## src/rtl/lane_pkg.sv

```systemverilog
// Shared types and default sizes for the byte-lane serializer.
package lane_pkg;
  localparam int LANE_W    = 8;
  localparam int NUM_LANES = 3;
  localparam int IDX_W     = $clog2(NUM_LANES);

  typedef logic [LANE_W-1:0]      lane_t;
  typedef lane_t [NUM_LANES-1:0]  lane_vec_t;
  typedef logic [IDX_W-1:0]       lane_idx_t;

  typedef enum logic {IDLE, SEND} ser_state_e;
endpackage

```

## src/rtl/lane_next_sel.sv

```systemverilog
// Finds the lowest set keep bit at or above a start index, and whether it is
// the highest set bit of the mask.
module lane_next_sel #(
  parameter int NUM_LANES = 3,
  localparam int IDX_W = $clog2(NUM_LANES)
) (
  input  logic [NUM_LANES-1:0] keep,
  input  logic [IDX_W-1:0]     start,
  output logic [IDX_W-1:0]     idx,
  output logic                 found,
  output logic                 is_last
);
  int   sel;
  logic more;

  always_comb begin
    sel   = 0;
    found = 1'b0;
    more  = 1'b0;
    // Scan downward so the lowest qualifying lane wins.
    for (int i = NUM_LANES - 1; i >= 0; i--) begin
      if (keep[i] && (i >= int'(start))) begin
        sel   = i;
        found = 1'b1;
      end
    end
    for (int i = 0; i < NUM_LANES; i++) begin
      if (keep[i] && (i > sel)) more = 1'b1;
    end
    idx     = IDX_W'(sel);
    is_last = found && !more;
  end
endmodule

```

## src/rtl/byte_lane_serializer.sv

```systemverilog
// Serializes the kept lanes of a multi-lane word onto a byte stream, lane 0
// first, with valid/ready on both sides and no bubble between words.
module byte_lane_serializer #(
  parameter int NUM_LANES = lane_pkg::NUM_LANES,
  parameter int LANE_W    = lane_pkg::LANE_W,
  localparam int IDX_W    = $clog2(NUM_LANES)
) (
  input  logic                        clk,
  input  logic                        rst,
  input  logic                        in_valid,
  output logic                        in_ready,
  input  logic [NUM_LANES*LANE_W-1:0] in_data,
  input  logic [NUM_LANES-1:0]        in_keep,
  output logic                        out_valid,
  input  logic                        out_ready,
  output logic [LANE_W-1:0]           out_data,
  output logic [IDX_W-1:0]            out_lane,
  output logic                        out_last,
  output logic                        busy
);
  import lane_pkg::*;

  // Handshakes: a transfer happens on a rising edge where valid & ready are
  // both high; valid never depends on ready, data is stable while valid & !ready.

  ser_state_e                  state, state_n;
  logic [NUM_LANES*LANE_W-1:0] data_q;
  logic [NUM_LANES-1:0]        keep_q;

  logic             in_hs, out_hs;
  logic             load_first, advance, go_idle;
  logic [IDX_W-1:0] first_idx, adv_idx, adv_start;
  logic             first_found, first_last, adv_found, adv_last;
  logic [LANE_W-1:0] first_byte, adv_byte;

  assign adv_start = out_lane + IDX_W'(1);

  lane_next_sel #(.NUM_LANES(NUM_LANES)) u_first_sel (
    .keep    (in_keep),
    .start   ('0),
    .idx     (first_idx),
    .found   (first_found),
    .is_last (first_last)
  );

  lane_next_sel #(.NUM_LANES(NUM_LANES)) u_adv_sel (
    .keep    (keep_q),
    .start   (adv_start),
    .idx     (adv_idx),
    .found   (adv_found),
    .is_last (adv_last)
  );

  always_comb begin
    first_byte = '0;
    adv_byte   = '0;
    for (int i = 0; i < NUM_LANES; i++) begin
      if (IDX_W'(i) == first_idx) first_byte = in_data[i*LANE_W +: LANE_W];
      if (IDX_W'(i) == adv_idx)   adv_byte   = data_q[i*LANE_W +: LANE_W];
    end
  end

  always_comb begin
    state_n    = state;
    load_first = 1'b0;
    advance    = 1'b0;
    go_idle    = 1'b0;
    out_valid  = (state == SEND);
    busy       = (state == SEND);
    // In SEND a new word may only enter on the cycle the last byte leaves.
    in_ready   = (state == IDLE) || (out_last && out_ready);
    in_hs      = in_valid && in_ready;
    out_hs     = out_valid && out_ready;
    case (state)
      IDLE: begin
        if (in_hs && first_found) begin
          load_first = 1'b1;
          state_n    = SEND;
        end
      end
      SEND: begin
        if (out_hs) begin
          if (!out_last && adv_found) begin
            advance = 1'b1;
          end else if (in_hs && first_found) begin
            load_first = 1'b1;
          end else begin
            go_idle = 1'b1;
            state_n = IDLE;
          end
        end
      end
      default: state_n = IDLE;
    endcase
  end

  always_ff @(posedge clk or posedge rst) begin
    if (rst) begin
      state    <= IDLE;
      data_q   <= '0;
      keep_q   <= '0;
      out_data <= '0;
      out_lane <= '0;
      out_last <= 1'b0;
    end else begin
      state <= state_n;
      if (load_first) begin
        data_q   <= in_data;
        keep_q   <= in_keep;
        out_data <= first_byte;
        out_lane <= first_idx;
        out_last <= first_last;
      end else if (advance) begin
        out_data <= adv_byte;
        out_lane <= adv_idx;
        out_last <= adv_last;
      end else if (go_idle) begin
        keep_q   <= '0;
        out_data <= '0;
        out_lane <= '0;
        out_last <= 1'b0;
      end
    end
  end
endmodule

```

## config.mk

```make
export PLATFORM = ihp-sg13g2
export DESIGN_NAME = byte_lane_serializer
export DESIGN_NICKNAME = d
export VERILOG_FILES = /design/src/rtl/lane_pkg.sv /design/src/rtl/lane_next_sel.sv /design/src/rtl/byte_lane_serializer.sv
export SDC_FILE = /design/constraint.sdc
export NUM_CORES = 1
export LEC_CHECK = 0
export BUFFER_PORTS_ARGS = -buffer_cell sg13g2_buf_2
export CORE_ASPECT_RATIO = 0.9
export CORE_MARGIN = 25
export CORE_UTILIZATION = 38
export DETAILED_ROUTE_END_ITERATION = 8
export GPL_ROUTABILITY_DRIVEN = 0
export PLACE_DENSITY = 0.65
export REMOVE_ABC_BUFFERS = 1
export SYNTH_ARGS = -nofsm -noshare
export SYNTH_HDL_FRONTEND = slang
export SYNTH_SLANG_ARGS = --single-unit
```

## constraint.sdc

```tcl
create_clock -name clk -period 1.42 [get_ports clk]
set_clock_uncertainty 0.2 [all_clocks]
set_input_delay 0.071 -clock clk [delete_from_list [all_inputs] [get_ports clk]]
set_output_delay 0.071 -clock clk [all_outputs]
set_load 0.01 [all_outputs]
```

== Word level (Yosys, flattened, before mapping) ==
Cells that the tools add are included.
Word-level totals
  bits in registers: 39
  input port bits: 31
  output and inout bits: 14
Operators by class
  add/sub/neg operators: 1
  magnitude comparators: 9
  equality and inequality tests: 5
  mux-type cells: 50
  bitwise operators: 1
  reduce and logical (&&, ||, !) cells: 25
Operators by type and width (count)
  $mux W8: 9
  $mux W1: 27
  $mux W2: 9
  $logic_and A1 B1 Y1: 16
  $mux W3: 3
  $gt A1 B2 Y1 const A: 4
  $eq A1 B2 Y1 const A: 2
  $eq A2 B2 Y1 const A: 2
  $ge A1 B2 Y1 const A: 2
  $gt A2 B2 Y1 const A: 2
  $logic_not A2 Y1: 2
  $pmux W1 S2: 2
  $logic_not A1 Y1: 3
  $reduce_bool A3 Y1: 1
  $add A2 B1 Y2 const B: 1
  $ge A2 B2 Y1 const A: 1
  $ne A2 B2 Y1 const B: 1
  $reduce_and A2 Y1: 1
  $reduce_bool A2 Y1: 1
  $logic_or A1 B1 Y1: 1
  $not A1 Y1: 1

== Longest topological paths before layout ==
Gate-level depths: netlist of the first run.
  depth after elaboration: 15
  mapped depth: 7
  gate-level depth less buffers: 5

== Hierarchy ==
Synthesis of the first run repeated with hierarchy kept, for this count alone.
Unflattened totals
  cell total of the unflattened synthesis: 207
  area total of the unflattened synthesis: 3971.0 µm²
By module, submodules not included
  byte_lane_serializer: instances 1, cells each 175, area each 3669.8 µm², seq. area each 1910.6 µm²
  lane_next_sel: instances 2, cells each 16, area each 150.6 µm², seq. area each 0.0 µm²

== Worst setup path after synthesis of the first run ==
OpenSTA, ideal clock, no wires.
  kind: reg2reg
  from: register out_last
  to: register data_q[16]
  library setup time: 0.122 ns
  arrival: 0.856 ns
  required time: 1.098 ns
  setup slack: 0.242 ns
  stages on the path, launching flop included: 7
  path buffers: 2
  clock period less this slack: 1.178 ns
  cells stage by stage: dfrbpq_1 > nand2_2 > a21oi_2 > nor2b_2 > buf_8 > buf_16 > mux2_1
Between the ends
  word-level cells in the longest chain between the ends: 8
  elaborated cells between the ends (all ways): 10
  those cells by class: 4 x mux; 6 x reduce/logical
RTL lines
  start, declared: RTL line byte_lane_serializer.sv:18  | output logic out_last,
  start signal, assigned: RTL line byte_lane_serializer.sv:112  | out_last <= first_last;
  start signal, assigned: RTL line byte_lane_serializer.sv:116  | out_last <= adv_last;
  $logic_and A1 B1 Y1: RTL line byte_lane_serializer.sv:71  | in_ready = (state == IDLE) || (out_last && out_ready);
  $logic_or A1 B1 Y1: RTL line byte_lane_serializer.sv:71
  $logic_and A1 B1 Y1: RTL line byte_lane_serializer.sv:72  | in_hs = in_valid && in_ready;
  $logic_and A1 B1 Y1: RTL line byte_lane_serializer.sv:76, byte_lane_serializer.sv:85
  $mux W1: RTL line byte_lane_serializer.sv:76, byte_lane_serializer.sv:85
  $mux W1: RTL line byte_lane_serializer.sv:83  | if (!out_last && adv_found) begin
  $mux W1: RTL line byte_lane_serializer.sv:82  | if (out_hs) begin
  $pmux W1 S2 *: RTL line byte_lane_serializer.sv:74  | case (state)
  end signal, assigned: RTL line byte_lane_serializer.sv:108  | data_q <= in_data;
  end, declared: RTL line byte_lane_serializer.sv:27  | logic [NUM_LANES*LANE_W-1:0] data_q;
Mark *: on every way between the ends. The rest lies on a longest branch, timed or not.
A chain may end at the register's enable or synchronous reset.

== Worst setup path after layout of the first run ==
  from: input in_keep[1]
  to: register out_data[3]
Between the ends
  word-level cells in the longest chain between the ends: 8
  elaborated cells between the ends (all ways): 21
  those cells by class: 2 x eq/ne; 16 x mux; 3 x reduce/logical
RTL lines
  start, declared: RTL line byte_lane_serializer.sv:13  | input logic [NUM_LANES-1:0] in_keep,
  $mux W1 (2 in a row): RTL line lane_next_sel.sv:22  | if (keep[i] && (i >= int'(start))) begin
  $logic_and A1 B1 Y1: RTL line byte_lane_serializer.sv:76, byte_lane_serializer.sv:85
  $mux W1 (on tied branches): RTL line byte_lane_serializer.sv:76, byte_lane_serializer.sv:85
  $mux W1: RTL line byte_lane_serializer.sv:83
  $mux W1: RTL line byte_lane_serializer.sv:82
  $pmux W1 S2 / $mux W1 (equally long branches): RTL line byte_lane_serializer.sv:74
  $reduce_bool A3 Y1 (no source line) / $mux W8 (equally long branches)
  end signal, assigned: RTL line byte_lane_serializer.sv:110  | out_data <= first_byte;
  end signal, assigned: RTL line byte_lane_serializer.sv:114  | out_data <= adv_byte;
  end, declared: RTL line byte_lane_serializer.sv:16  | output logic [LANE_W-1:0] out_data,
Several ways; a longest one is shown, not always the timed one.

==> impl_metrics.ini, run 1 <==
[floorplanning]
core_area_um2 = 9536
die_area_um2 = 22560
die_w_um = 155.6
initial_utilization = 0.3997
io_pins = 45
num_rows = 24
tap_cells = 0
die_h_um = 145.0

[power]
peakVddDrop_uv = 11330
leakagePower_uw = 0.3262
power.density_nw_per_um2 = 864.2

[placed_design]
dpl.hpwl_mm = 6.318
portBuffers = 44

[layout]
fillCellCount = 540
regArea_um2 = 1911
nets = 332
final_common_cell = buf_2
final_cell_mix = buf_2 (48), dfrbpq_1 (39), dlygate4sd3_1 (30)
diodes = 0
multi_input_area_um2 = 1624
area_growth_syn_to_layout_pct = 27.75
drive_above_1_share = 0.2300

[sta]
setup-tns-final_ps = 0
rsz0062_at_grt = false
whs_ps = 118.3
slew_violations = 0
slew_headroom = 0.8734
timing.fmax_mhz = 735.7
worstMarginPinSlew_ps = 317.6
fin_crit_ps = 1359
finalSetupViolCount = 0
hold_violations = 0
fanout_violations = 0
period_share = 0.9572

[routing]
via_count = 1785
ant_nets = 0
drt-initial-drc-count = 78
drc_errors = 0
viasPerCell = 5.950
wire_per_inst_um = 27.03
drt_wl_total_mm = 8.108
dr.pass1.iters = 4

[grt]
grt_pass1_wl_mm = 12.39
antenna_found_initial = 0
grtUsageTotal = 0.05014
grt_pass1_vias = 1900
overflow = 0
grt_max_degree = 9

[clocking]
cts_tree = built
cts_buffer_depth = 2
clock-sinks = 39
cts_buffers = 9
root_buffer = buf_4
htreeDepth = 3
clkTransAtPathRegs_ps = 40
insertion_delay_ps = 230

[logic_synthesis]
yosysSeqAreaShare = 0.5013
synth.cell_area_um2 = 3812
syn_area_per_cell_um2 = 18.87
yosysUniqueCellTypes = 26
ys_ff_latch = 39
yosysWarnings = 1
synth_cells = 202

[run]
drv_cap = 0

[critical_path]
startpoint_type = input port
rrSetupSlack_ps = 80
cp.arrival_ps = 1260
crit_required_ps = 1320
critPathCaptureType = register
critPathMaxFanout = 8
path_class = in -> reg

[run_status]
outcome = finished clean

[hold_path]
holdCritPathClass = reg -> reg
kinds of logic (layout without fill, tap and decap cells):
kind of cell	Yosys count	count (layout)	share of synthesized area
compound gates	60	60	0.1703
simple gates	54	54	0.1233
flops	39	39	0.5013
mux	27	27	0.1285
buf+inv	21	119	0.07283
xor+xnor	1	1	0.003808
metrics by stage:
stage	cells	instance area (µm²)	worst slack, ps	utilization	power (µW)
2_1_floorplan	189	3578	-155.3	-	3173
3_5_place_dp	260	4235	76.93	0.4441	3706
4_1_cts	300	4861	67.31	0.5097	4225
3_3_place_gp	260	4235	117.7	0.4441	3690
6_report	300	4870	60.81	0.5107	4209
5_1_grt	300	4870	4.107	0.5107	4448
layer usage:
layer	track usage	up-vias	wire [µm]
Metal5	0	-	0
Metal4	0	0	53
Metal3	0.08890	16	3898
Metal2	0.1139	811	4157
Metal1	-	958	-
critical path: stages:
cell and delay [ps]:
dlygate4sd3_1 360, buf_2 140, buf_2 130, nor2b_1 190, a22oi_1 100, o21ai_1 130, a22oi_1 80, o21ai_1 60
state kept, by name (all words and copies together), names as in the netlist:
name / flops
out_last: 1
keep_q: 3
data_q: 24
out_lane: 2
busy: 1
out_data: 8
final timing paths:
check                             from           to  cells after the start
hold / removal              data_q[11]   data_q[11]                      1
setup reg to reg           out_lane[1]  out_data[3]                      5
setup / recovery            in_keep[1]  out_data[3]                      8
min in group asynchronous          rst   data_q[13]                      4
hold reg to reg             data_q[11]   data_q[11]                      1
max in group asynchronous          rst   data_q[22]                      5
final cells by class:
cell class / count / share of cell area
multi-input cells: 142 / 0.3335
flip-flops and latches: 39 / 0.3923
clock buffers: 9 / 0.02683
clock inverters: 1 / 0.001118
repair buffers: 101 / 0.2373
inverters: 8 / 0.008942
Yosys cell counts:
cell type	count	share of area
buf_1	3	0.0057
and2_1	8	0.019
buf_16	2	0.024
nand2_2	1	0.0029
o21ai_1	24	0.057
a21o_1	1	0.0033
inv_1	8	0.011
buf_8	3	0.019
nor3_1	2	0.0048
nor3_2	1	0.0043
buf_4	1	0.0038
a21oi_2	3	0.011
a221oi_1	10	0.038
nor2_1	3	0.0057
nand2b_1	7	0.017
nand3b_1	2	0.0067
a21oi_1	5	0.012
dfrbpq_1	39	0.50
mux2_1	27	0.13
or2_1	2	0.0048
nor2b_2	2	0.0067
buf_2	4	0.0095
nor2b_1	5	0.012
nand2_1	21	0.040
a22oi_1	17	0.048
xnor2_1	1	0.0038
timing repair:
action	CTS	global route
hold buffers	30	0
resized for setup	0	3
endpoints found under the setup margin	0	5
hold endpoints to repair	40	0
setup buffers	0	0
where the power goes:
part | total, µW | switching [µW] | internal, µW
Combinational | 1310 | 591 | 723
Clock | 474 | 240 | 234
Sequential | 2420 | 229 | 2190
Total | 4210 | 1060 | 3150
No activity file was read; power rests on OpenSTA's default activity.
==> run 2, diff against run 1 <==
--- a/config.mk
+++ b/config.mk
@@ -5,6 +5,7 @@
 export SDC_FILE = /design/constraint.sdc
 export NUM_CORES = 1
 export LEC_CHECK = 0
+export ABC_AREA = 1
 export BUFFER_PORTS_ARGS = -buffer_cell sg13g2_buf_2
 export CORE_ASPECT_RATIO = 0.9
 export CORE_MARGIN = 25
==> constraint.sdc (replaced) <==
create_clock -name clk -period 1.3 [get_ports clk]
set_clock_uncertainty 0.2 [all_clocks]
set_input_delay 0.065 -clock clk [delete_from_list [all_inputs] [get_ports clk]]
set_output_delay 0.065 -clock clk [all_outputs]
set_load 0.01 [all_outputs]
==> run 2 against run 1 <==
Total power increased by 10%. Design area rose by 2.2%. Clock-buffer cell count did not move. Cell count is 11% higher. Critical endpoint is now out_data[2].
==> impl_metrics.ini, run 2 <==
[layout]
nets = 365
fillCellCount = 537
regMostFlops = data_q
final_common_cell = buf_2
largest_reg_flops = 24
area_growth_syn_to_layout_pct = 34.12
diodes = 0
reg_top3 = data_q x24, out_data x8, keep_q x3
final_cell_mix = buf_2 (53), nand2_1 (46), dfrbpq_1 (37)
drive_above_1_share = 0.2793

[logic_synthesis]
synthTopCellsByCount = nand2_1 (52), dfrbpq_1 (39), mux2_1 (23)
yosysSeqAreaShare = 0.5147
synth.top_cell.area_share = 0.5147
yosysMostFrequentCell = nand2_1
synth-simple-area-share = 0.2825
synth_ff_type = dfrbpq_1
ys_ff_latch = 39
synth_top_cell_by_area = dfrbpq_1
synth_xor_area_frac = 0
synth_cells = 224
synth_compound_area_frac = 0.04006
synth_area_leaders = dfrbpq_1 (51%), mux2_1 (11%), nand2_1 (10%), nand4_1 (5.6%), nand3_1 (4.2%)
synthMuxAreaShare = 0.1124
yosysUniqueCellTypes = 26
synth.cell_area_um2 = 3712
syn_area_per_cell_um2 = 16.57
synth_comb_area_leader = simple AND/OR/NAND/NOR gates
yosysWarnings = 1

[floorplanning]
core_area_um2 = 9406
tap_cells = 0
die_w_um = 154.2
die_h_um = 143.8
die_area_um2 = 22170
io_pins = 45
initial_utilization = 0.3947
num_rows = 24

[sta]
setup-tns-final_ps = 0
rsz0062_at_grt = true
fin_crit_ps = 1272
finalSetupViolCount = 0
hold_violations = 0
worstMarginPinSlew_ps = 206.3
slew_violations = 0
fanout_violations = 0
period_share = 0.9783
timing.fmax_mhz = 786.3
slew_headroom = 0.9177

[hold_path]
holdCritPathClass = in -> reg
whs_endpoint = busy
min_from = out_ready
hold_depth = 5

[critical_path]
path_class = in -> reg
reg2reg_from = out_lane[0]
crit_buf_inv = 4
crit_chain = buf_2, dlygate4sd3_1, inv_1, nor2_2, buf_1, nand4_1, nand3_1, nor2_2, nand4_1
slowest_stage = dlygate4sd3_1
rrSetupSlack_ps = 40
startpoint_type = input port
cpPeakStageDelay_ps = 400
crit_required_ps = 1200
r2r_cells = 10
startpoint = in_keep[1]
cp.arrival_ps = 1180
critPathTopFamily = buffers and inverters
critPathMaxFanout = 6
r2r-end = out_data[0]
critPathCaptureType = register

[clocking]
htreeDepth = 3
insertion_delay_ps = 230
clock-sinks = 39
clkTransAtPathRegs_ps = 40
cts_buffer_depth = 2
root_buffer = buf_4
cts_tree = built
cts_buffers = 9

[routing]
drc_errors = 0
wire_per_inst_um = 25.66
wl_metal4_um = 195
via_count = 1918
ant_nets = 0
viasPerCell = 5.760
drt-initial-drc-count = 157
dr.pass1.iters = 4
wl_metal3_mm = 4.117
wl_metal2_mm = 4.233
drt_wl_total_mm = 8.546

[placed_design]
portBuffers = 44
dpl.hpwl_mm = 6.567

[grt]
grt_pass1_vias = 1993
overflow = 0
grtUsageTotal = 0.05359
antenna_found_initial = 0
grt_max_degree = 9
grt_pass1_wl_mm = 13.00

[run_status]
outcome = finished clean

[power]
p_seq_frac = 0.569
peakVddDrop_uv = 7132
p_comb_frac = 0.318
total_power_uw = 4648
p_int_uw = 3424
power.density_nw_per_um2 = 933.5
netSwitchingPower_uw = 1224
leakagePower_uw = 0.3074
p_clk_frac = 0.113
swShare = 0.2633

[run]
drv_cap = 0
[run 2: cell types whose count changed after synthesis, moves of 7 or more]
cell      delta
nand2_1     +31
o21ai_1     -20
nand4_1     +19
nand3_1     +17
a22oi_1     -15
nor2_1      +15
a221oi_1    -10
and2_1       -7
[run 2: through the flow]
step                worst slack (ps)  utilization  hold slack (ps)  area (µm²)  cells
floorplan                     -242.5            -           -20.86        3620    214
global placement               70.43       0.4583            66.36        4311    292
detailed placement             23.06       0.4583            69.00        4311    292
CTS                            4.356       0.5197            63.82        4888    329
global route                  -61.68       0.5293            67.70        4979    333
finish                         28.17       0.5293            46.63        4979    333
[run 2: worst max-delay path by stage]
stage                       end  slack [ps]  cells past startpoint
global route        out_data[4]         -60                      9
detailed placement  out_data[7]          20                      9
CTS                 out_data[5]           4                      8
floorplan           out_data[0]        -240                      8
global placement      data_q[1]          70                      7
finish              out_data[2]          30                      9
[run 2: cells by family (layout without fill, tap and decap cells)]
logic type / Yosys count / in the layout
flip-flops: 39 / 39
AND/OR/NAND/NOR: 121 / 121
multiplexers: 23 / 23
buffers and inverters: 26 / 135
AO/OA/AOI/OAI: 15 / 15
[run 2: timing repair]
| item | 4_1_cts | 5_1_grt |
|---|---|---|
| setup endpoints to repair | 0 | 20 |
| endpoints found under the hold margin | 36 | 0 |
| gates resized for setup | 0 | 18 |
| setup buffers | 0 | 4 |
| hold buffers | 27 | 0 |
[run 2: per-layer routing]
layer | vias up | part of all wire | global-route usage
Metal3 | 43 | 0.48 | 0.09257
Metal5 | - | 0 | 0
Metal2 | 865 | 0.50 | 0.1250
Metal1 | 1010 | - | -
Metal4 | 0 | 0.023 | 0.0008503
[run 2: worst min-delay path, cell delays in order]
cell	delay [ps]
buf_2	60
nand2_1	50
inv_1	70
nand2_2	70
a21o_1	100
[run 2: cell type report]
| cell class | count | area (µm²) | share of cell area |
|---|---|---|---|
| flip-flops and latches | 39 | 1914 | 0.3845 |
| multi-input cells | 159 | 1662 | 0.3338 |
| repair buffers | 109 | 1172 | 0.2354 |
| clock buffers | 9 | 130.6 | 0.02624 |
| inverters | 16 | 94.35 | 0.01895 |
| clock inverters | 1 | 5.443 | 0.001093 |
[run 2: power groups by stage]
| stage | sequential [µW] | combinational, µW | clock, µW |
|---|---|---|---|
| floorplan | 2630 | 783 | 0 |
| global placement | 2650 | 1330 | 0 |
| detailed placement | 2650 | 1350 | 0 |
| CTS | 2640 | 1410 | 534 |
| global route | 2700 | 1640 | 570 |
| finish | 2640 | 1480 | 526 |
==> run 3, diff against run 2 <==
--- a/config.mk
+++ b/config.mk
@@ -6,13 +6,13 @@
 export NUM_CORES = 1
 export LEC_CHECK = 0
 export ABC_AREA = 1
-export BUFFER_PORTS_ARGS = -buffer_cell sg13g2_buf_2
 export CORE_ASPECT_RATIO = 0.9
 export CORE_MARGIN = 25
 export CORE_UTILIZATION = 38
 export DETAILED_ROUTE_END_ITERATION = 8
+export DONT_BUFFER_PORTS = 1
 export GPL_ROUTABILITY_DRIVEN = 0
-export PLACE_DENSITY = 0.65
+export PLACE_DENSITY = 0.6
 export REMOVE_ABC_BUFFERS = 1
 export SYNTH_ARGS = -nofsm -noshare
 export SYNTH_HDL_FRONTEND = slang
==> run 3 against run 2 <==
Non-clock buffer count fell by 47. Setup slack improved by 12 ps. Via count fell by 10%. Flip-flop and latch count did not move. Critical endpoint is now out_data[4]. Total power fell by 4.4%. Wire length fell by 3.7%. Highest routed layer unchanged. The run now ends with negative hold slack unresolved.
==> impl_metrics.ini, run 3 (synthesis results as in run 2) <==
[routing]
viasPerCell = 6.038
dr.pass1.iters = 4
drt_wl_total_mm = 8.234
via_count = 1727
ant_nets = 0
drt-initial-drc-count = 109
wire_per_inst_um = 28.79
drc_errors = 0

[floorplanning]
num_rows = 24
die_area_um2 = 22170
initial_utilization = 0.3947
core_area_um2 = 9406
tap_cells = 0
die_h_um = 143.8
die_w_um = 154.2
io_pins = 45

[layout]
largest_reg_flops = 24
final_common_cell = nand2_1
reg_top3 = data_q x24, out_data x8, keep_q x3
final_cell_mix = nand2_1 (46), dfrbpq_1 (37), dlygate4sd3_1 (29)
regMostFlops = data_q
fillCellCount = 557
area_growth_syn_to_layout_pct = 23.22
drive_above_1_share = 0.1748
nets = 318
fin_area_um2 = 4574
diodes = 0

[clocking]
clkTransAtPathRegs_ps = 40
htreeDepth = 3
root_buffer = buf_4
cts_tree = built
cts_buffers = 9
clock-sinks = 39
cts_buffer_depth = 2
hold_buffers = 29
insertion_delay_ps = 230

[power]
p_int_uw = 3285
leakagePower_uw = 0.3286
power.density_nw_per_um2 = 970.9
swShare = 0.2603
p_seq_frac = 0.605
p_comb_frac = 0.278
p_clk_frac = 0.117
peakVddDrop_uv = 10410
netSwitchingPower_uw = 1156

[run_status]
violations = negative hold slack
outcome = finished, violations left

[sta]
period_share = 0.9691
setup-tns-final_ps = 0
rsz0062_at_grt = true
whs_ps = -102.5
slew_headroom = 0.9092
timing.fmax_mhz = 793.8
worstMarginPinSlew_ps = 227.8
fin_crit_ps = 1260
fanout_violations = 0
slew_violations = 0
finalSetupViolCount = 0
hold_violations = 9

[critical_path]
critPathMaxFanout = 4
crit_required_ps = 1210
cp.arrival_ps = 1170
critPathCaptureType = register
rrSetupSlack_ps = 40
startpoint_type = register
path_class = reg -> reg

[placed_design]
place_area_um2 = 3877
dpl.hpwl_mm = 6.322
portBuffers = 0

[grt]
grt_pass1_wl_mm = 12.67
grt_pass1_vias = 1859
overflow = 0
grt_max_degree = 12
antenna_found_initial = 0
grtUsageTotal = 0.05282

[run]
drv_cap = 0

[hold_path]
holdCritPathClass = in -> reg
## run 3: cell count changes in the layout (fill, tap and decap cells not counted)
| cell | previous run | this run |
|---|---|---|
| nor3_2 | 2 | 3 |
| buf_8 | 2 | 1 |
| dlygate4sd3_1 | 27 | 29 |
| buf_2 | 53 | 9 |
| nor3_1 | 1 | 0 |
| buf_1 | 26 | 21 |
| buf_4 | 10 | 11 |
## run 3: stage by stage
step | cells | worst slack [ps] | util | total power [µW]
2_1_floorplan | 214 | -242.5 | - | 3410
3_3_place_gp | 245 | 55.98 | 0.4122 | 3805
3_5_place_dp | 245 | 17.86 | 0.4122 | 3820
4_1_cts | 284 | 5.053 | 0.4776 | 4412
5_1_grt | 286 | -89.82 | 0.4863 | 4707
6_report | 286 | 40.16 | 0.4863 | 4441
## run 3: area by class of cell
cell class / instances / area [µm²] / area share
inverter: 16 / 94.35 / 0.02063
timing repair buffer: 62 / 760.2 / 0.1662
sequential: 39 / 1914 / 0.4185
clock buffer: 9 / 130.6 / 0.02856
multi-input combinational: 159 / 1669 / 0.3649
clock inverter: 1 / 5.443 / 0.001190
## run 3: timing repair
| item | CTS | global route |
|---|---|---|
| endpoints found under the setup margin | 2 | 11 |
| endpoints found under the hold margin | 41 | 8 |
| pin swaps | 0 | 12 |
| gates resized for setup | 1 | 20 |
| setup buffers | 0 | 2 |
## run 3: final timing paths
kind	end	depth (start not counted)	startpoint
worst max-delay path	out_data[4]	9	out_lane[1]
worst min-delay path	out_last	3	in_keep[0]
worst max register to register	out_data[4]	9	out_lane[1]
worst min register to register	data_q[8]	2	data_q[8]
max in group asynchronous	data_q[8]	4	rst
min in group asynchronous	out_data[7]	2	rst
## run 3: routing by layer
metal | GRT usage | vias up | wire (µm)
Metal1 | - | 916 | -
Metal2 | 0.1224 | 780 | 4076
Metal3 | 0.09241 | 31 | 4037
Metal4 | 0 | 0 | 120
Metal5 | 0 | - | 0
## run 3: critical path, stage by stage (launching register included)
cell and delay [ps]:
dfrbpq_2 210, inv_2 40, nand2_2 40, nand3_1 100
nand3_1 90, nand3_1 130, nor2b_2 120, buf_2 120
nand2_2 40, nand4_1 40
## run 3: power by group through the flow
stage | Combinational, µW | Sequential, µW | Clock, µW
after floorplan | 783 | 2630 | 0
after global routing | 1380 | 2750 | 576
after detailed placement | 1120 | 2700 | 0
final | 1230 | 2690 | 520
after CTS | 1190 | 2680 | 533
after global placement | 1100 | 2700 | 0
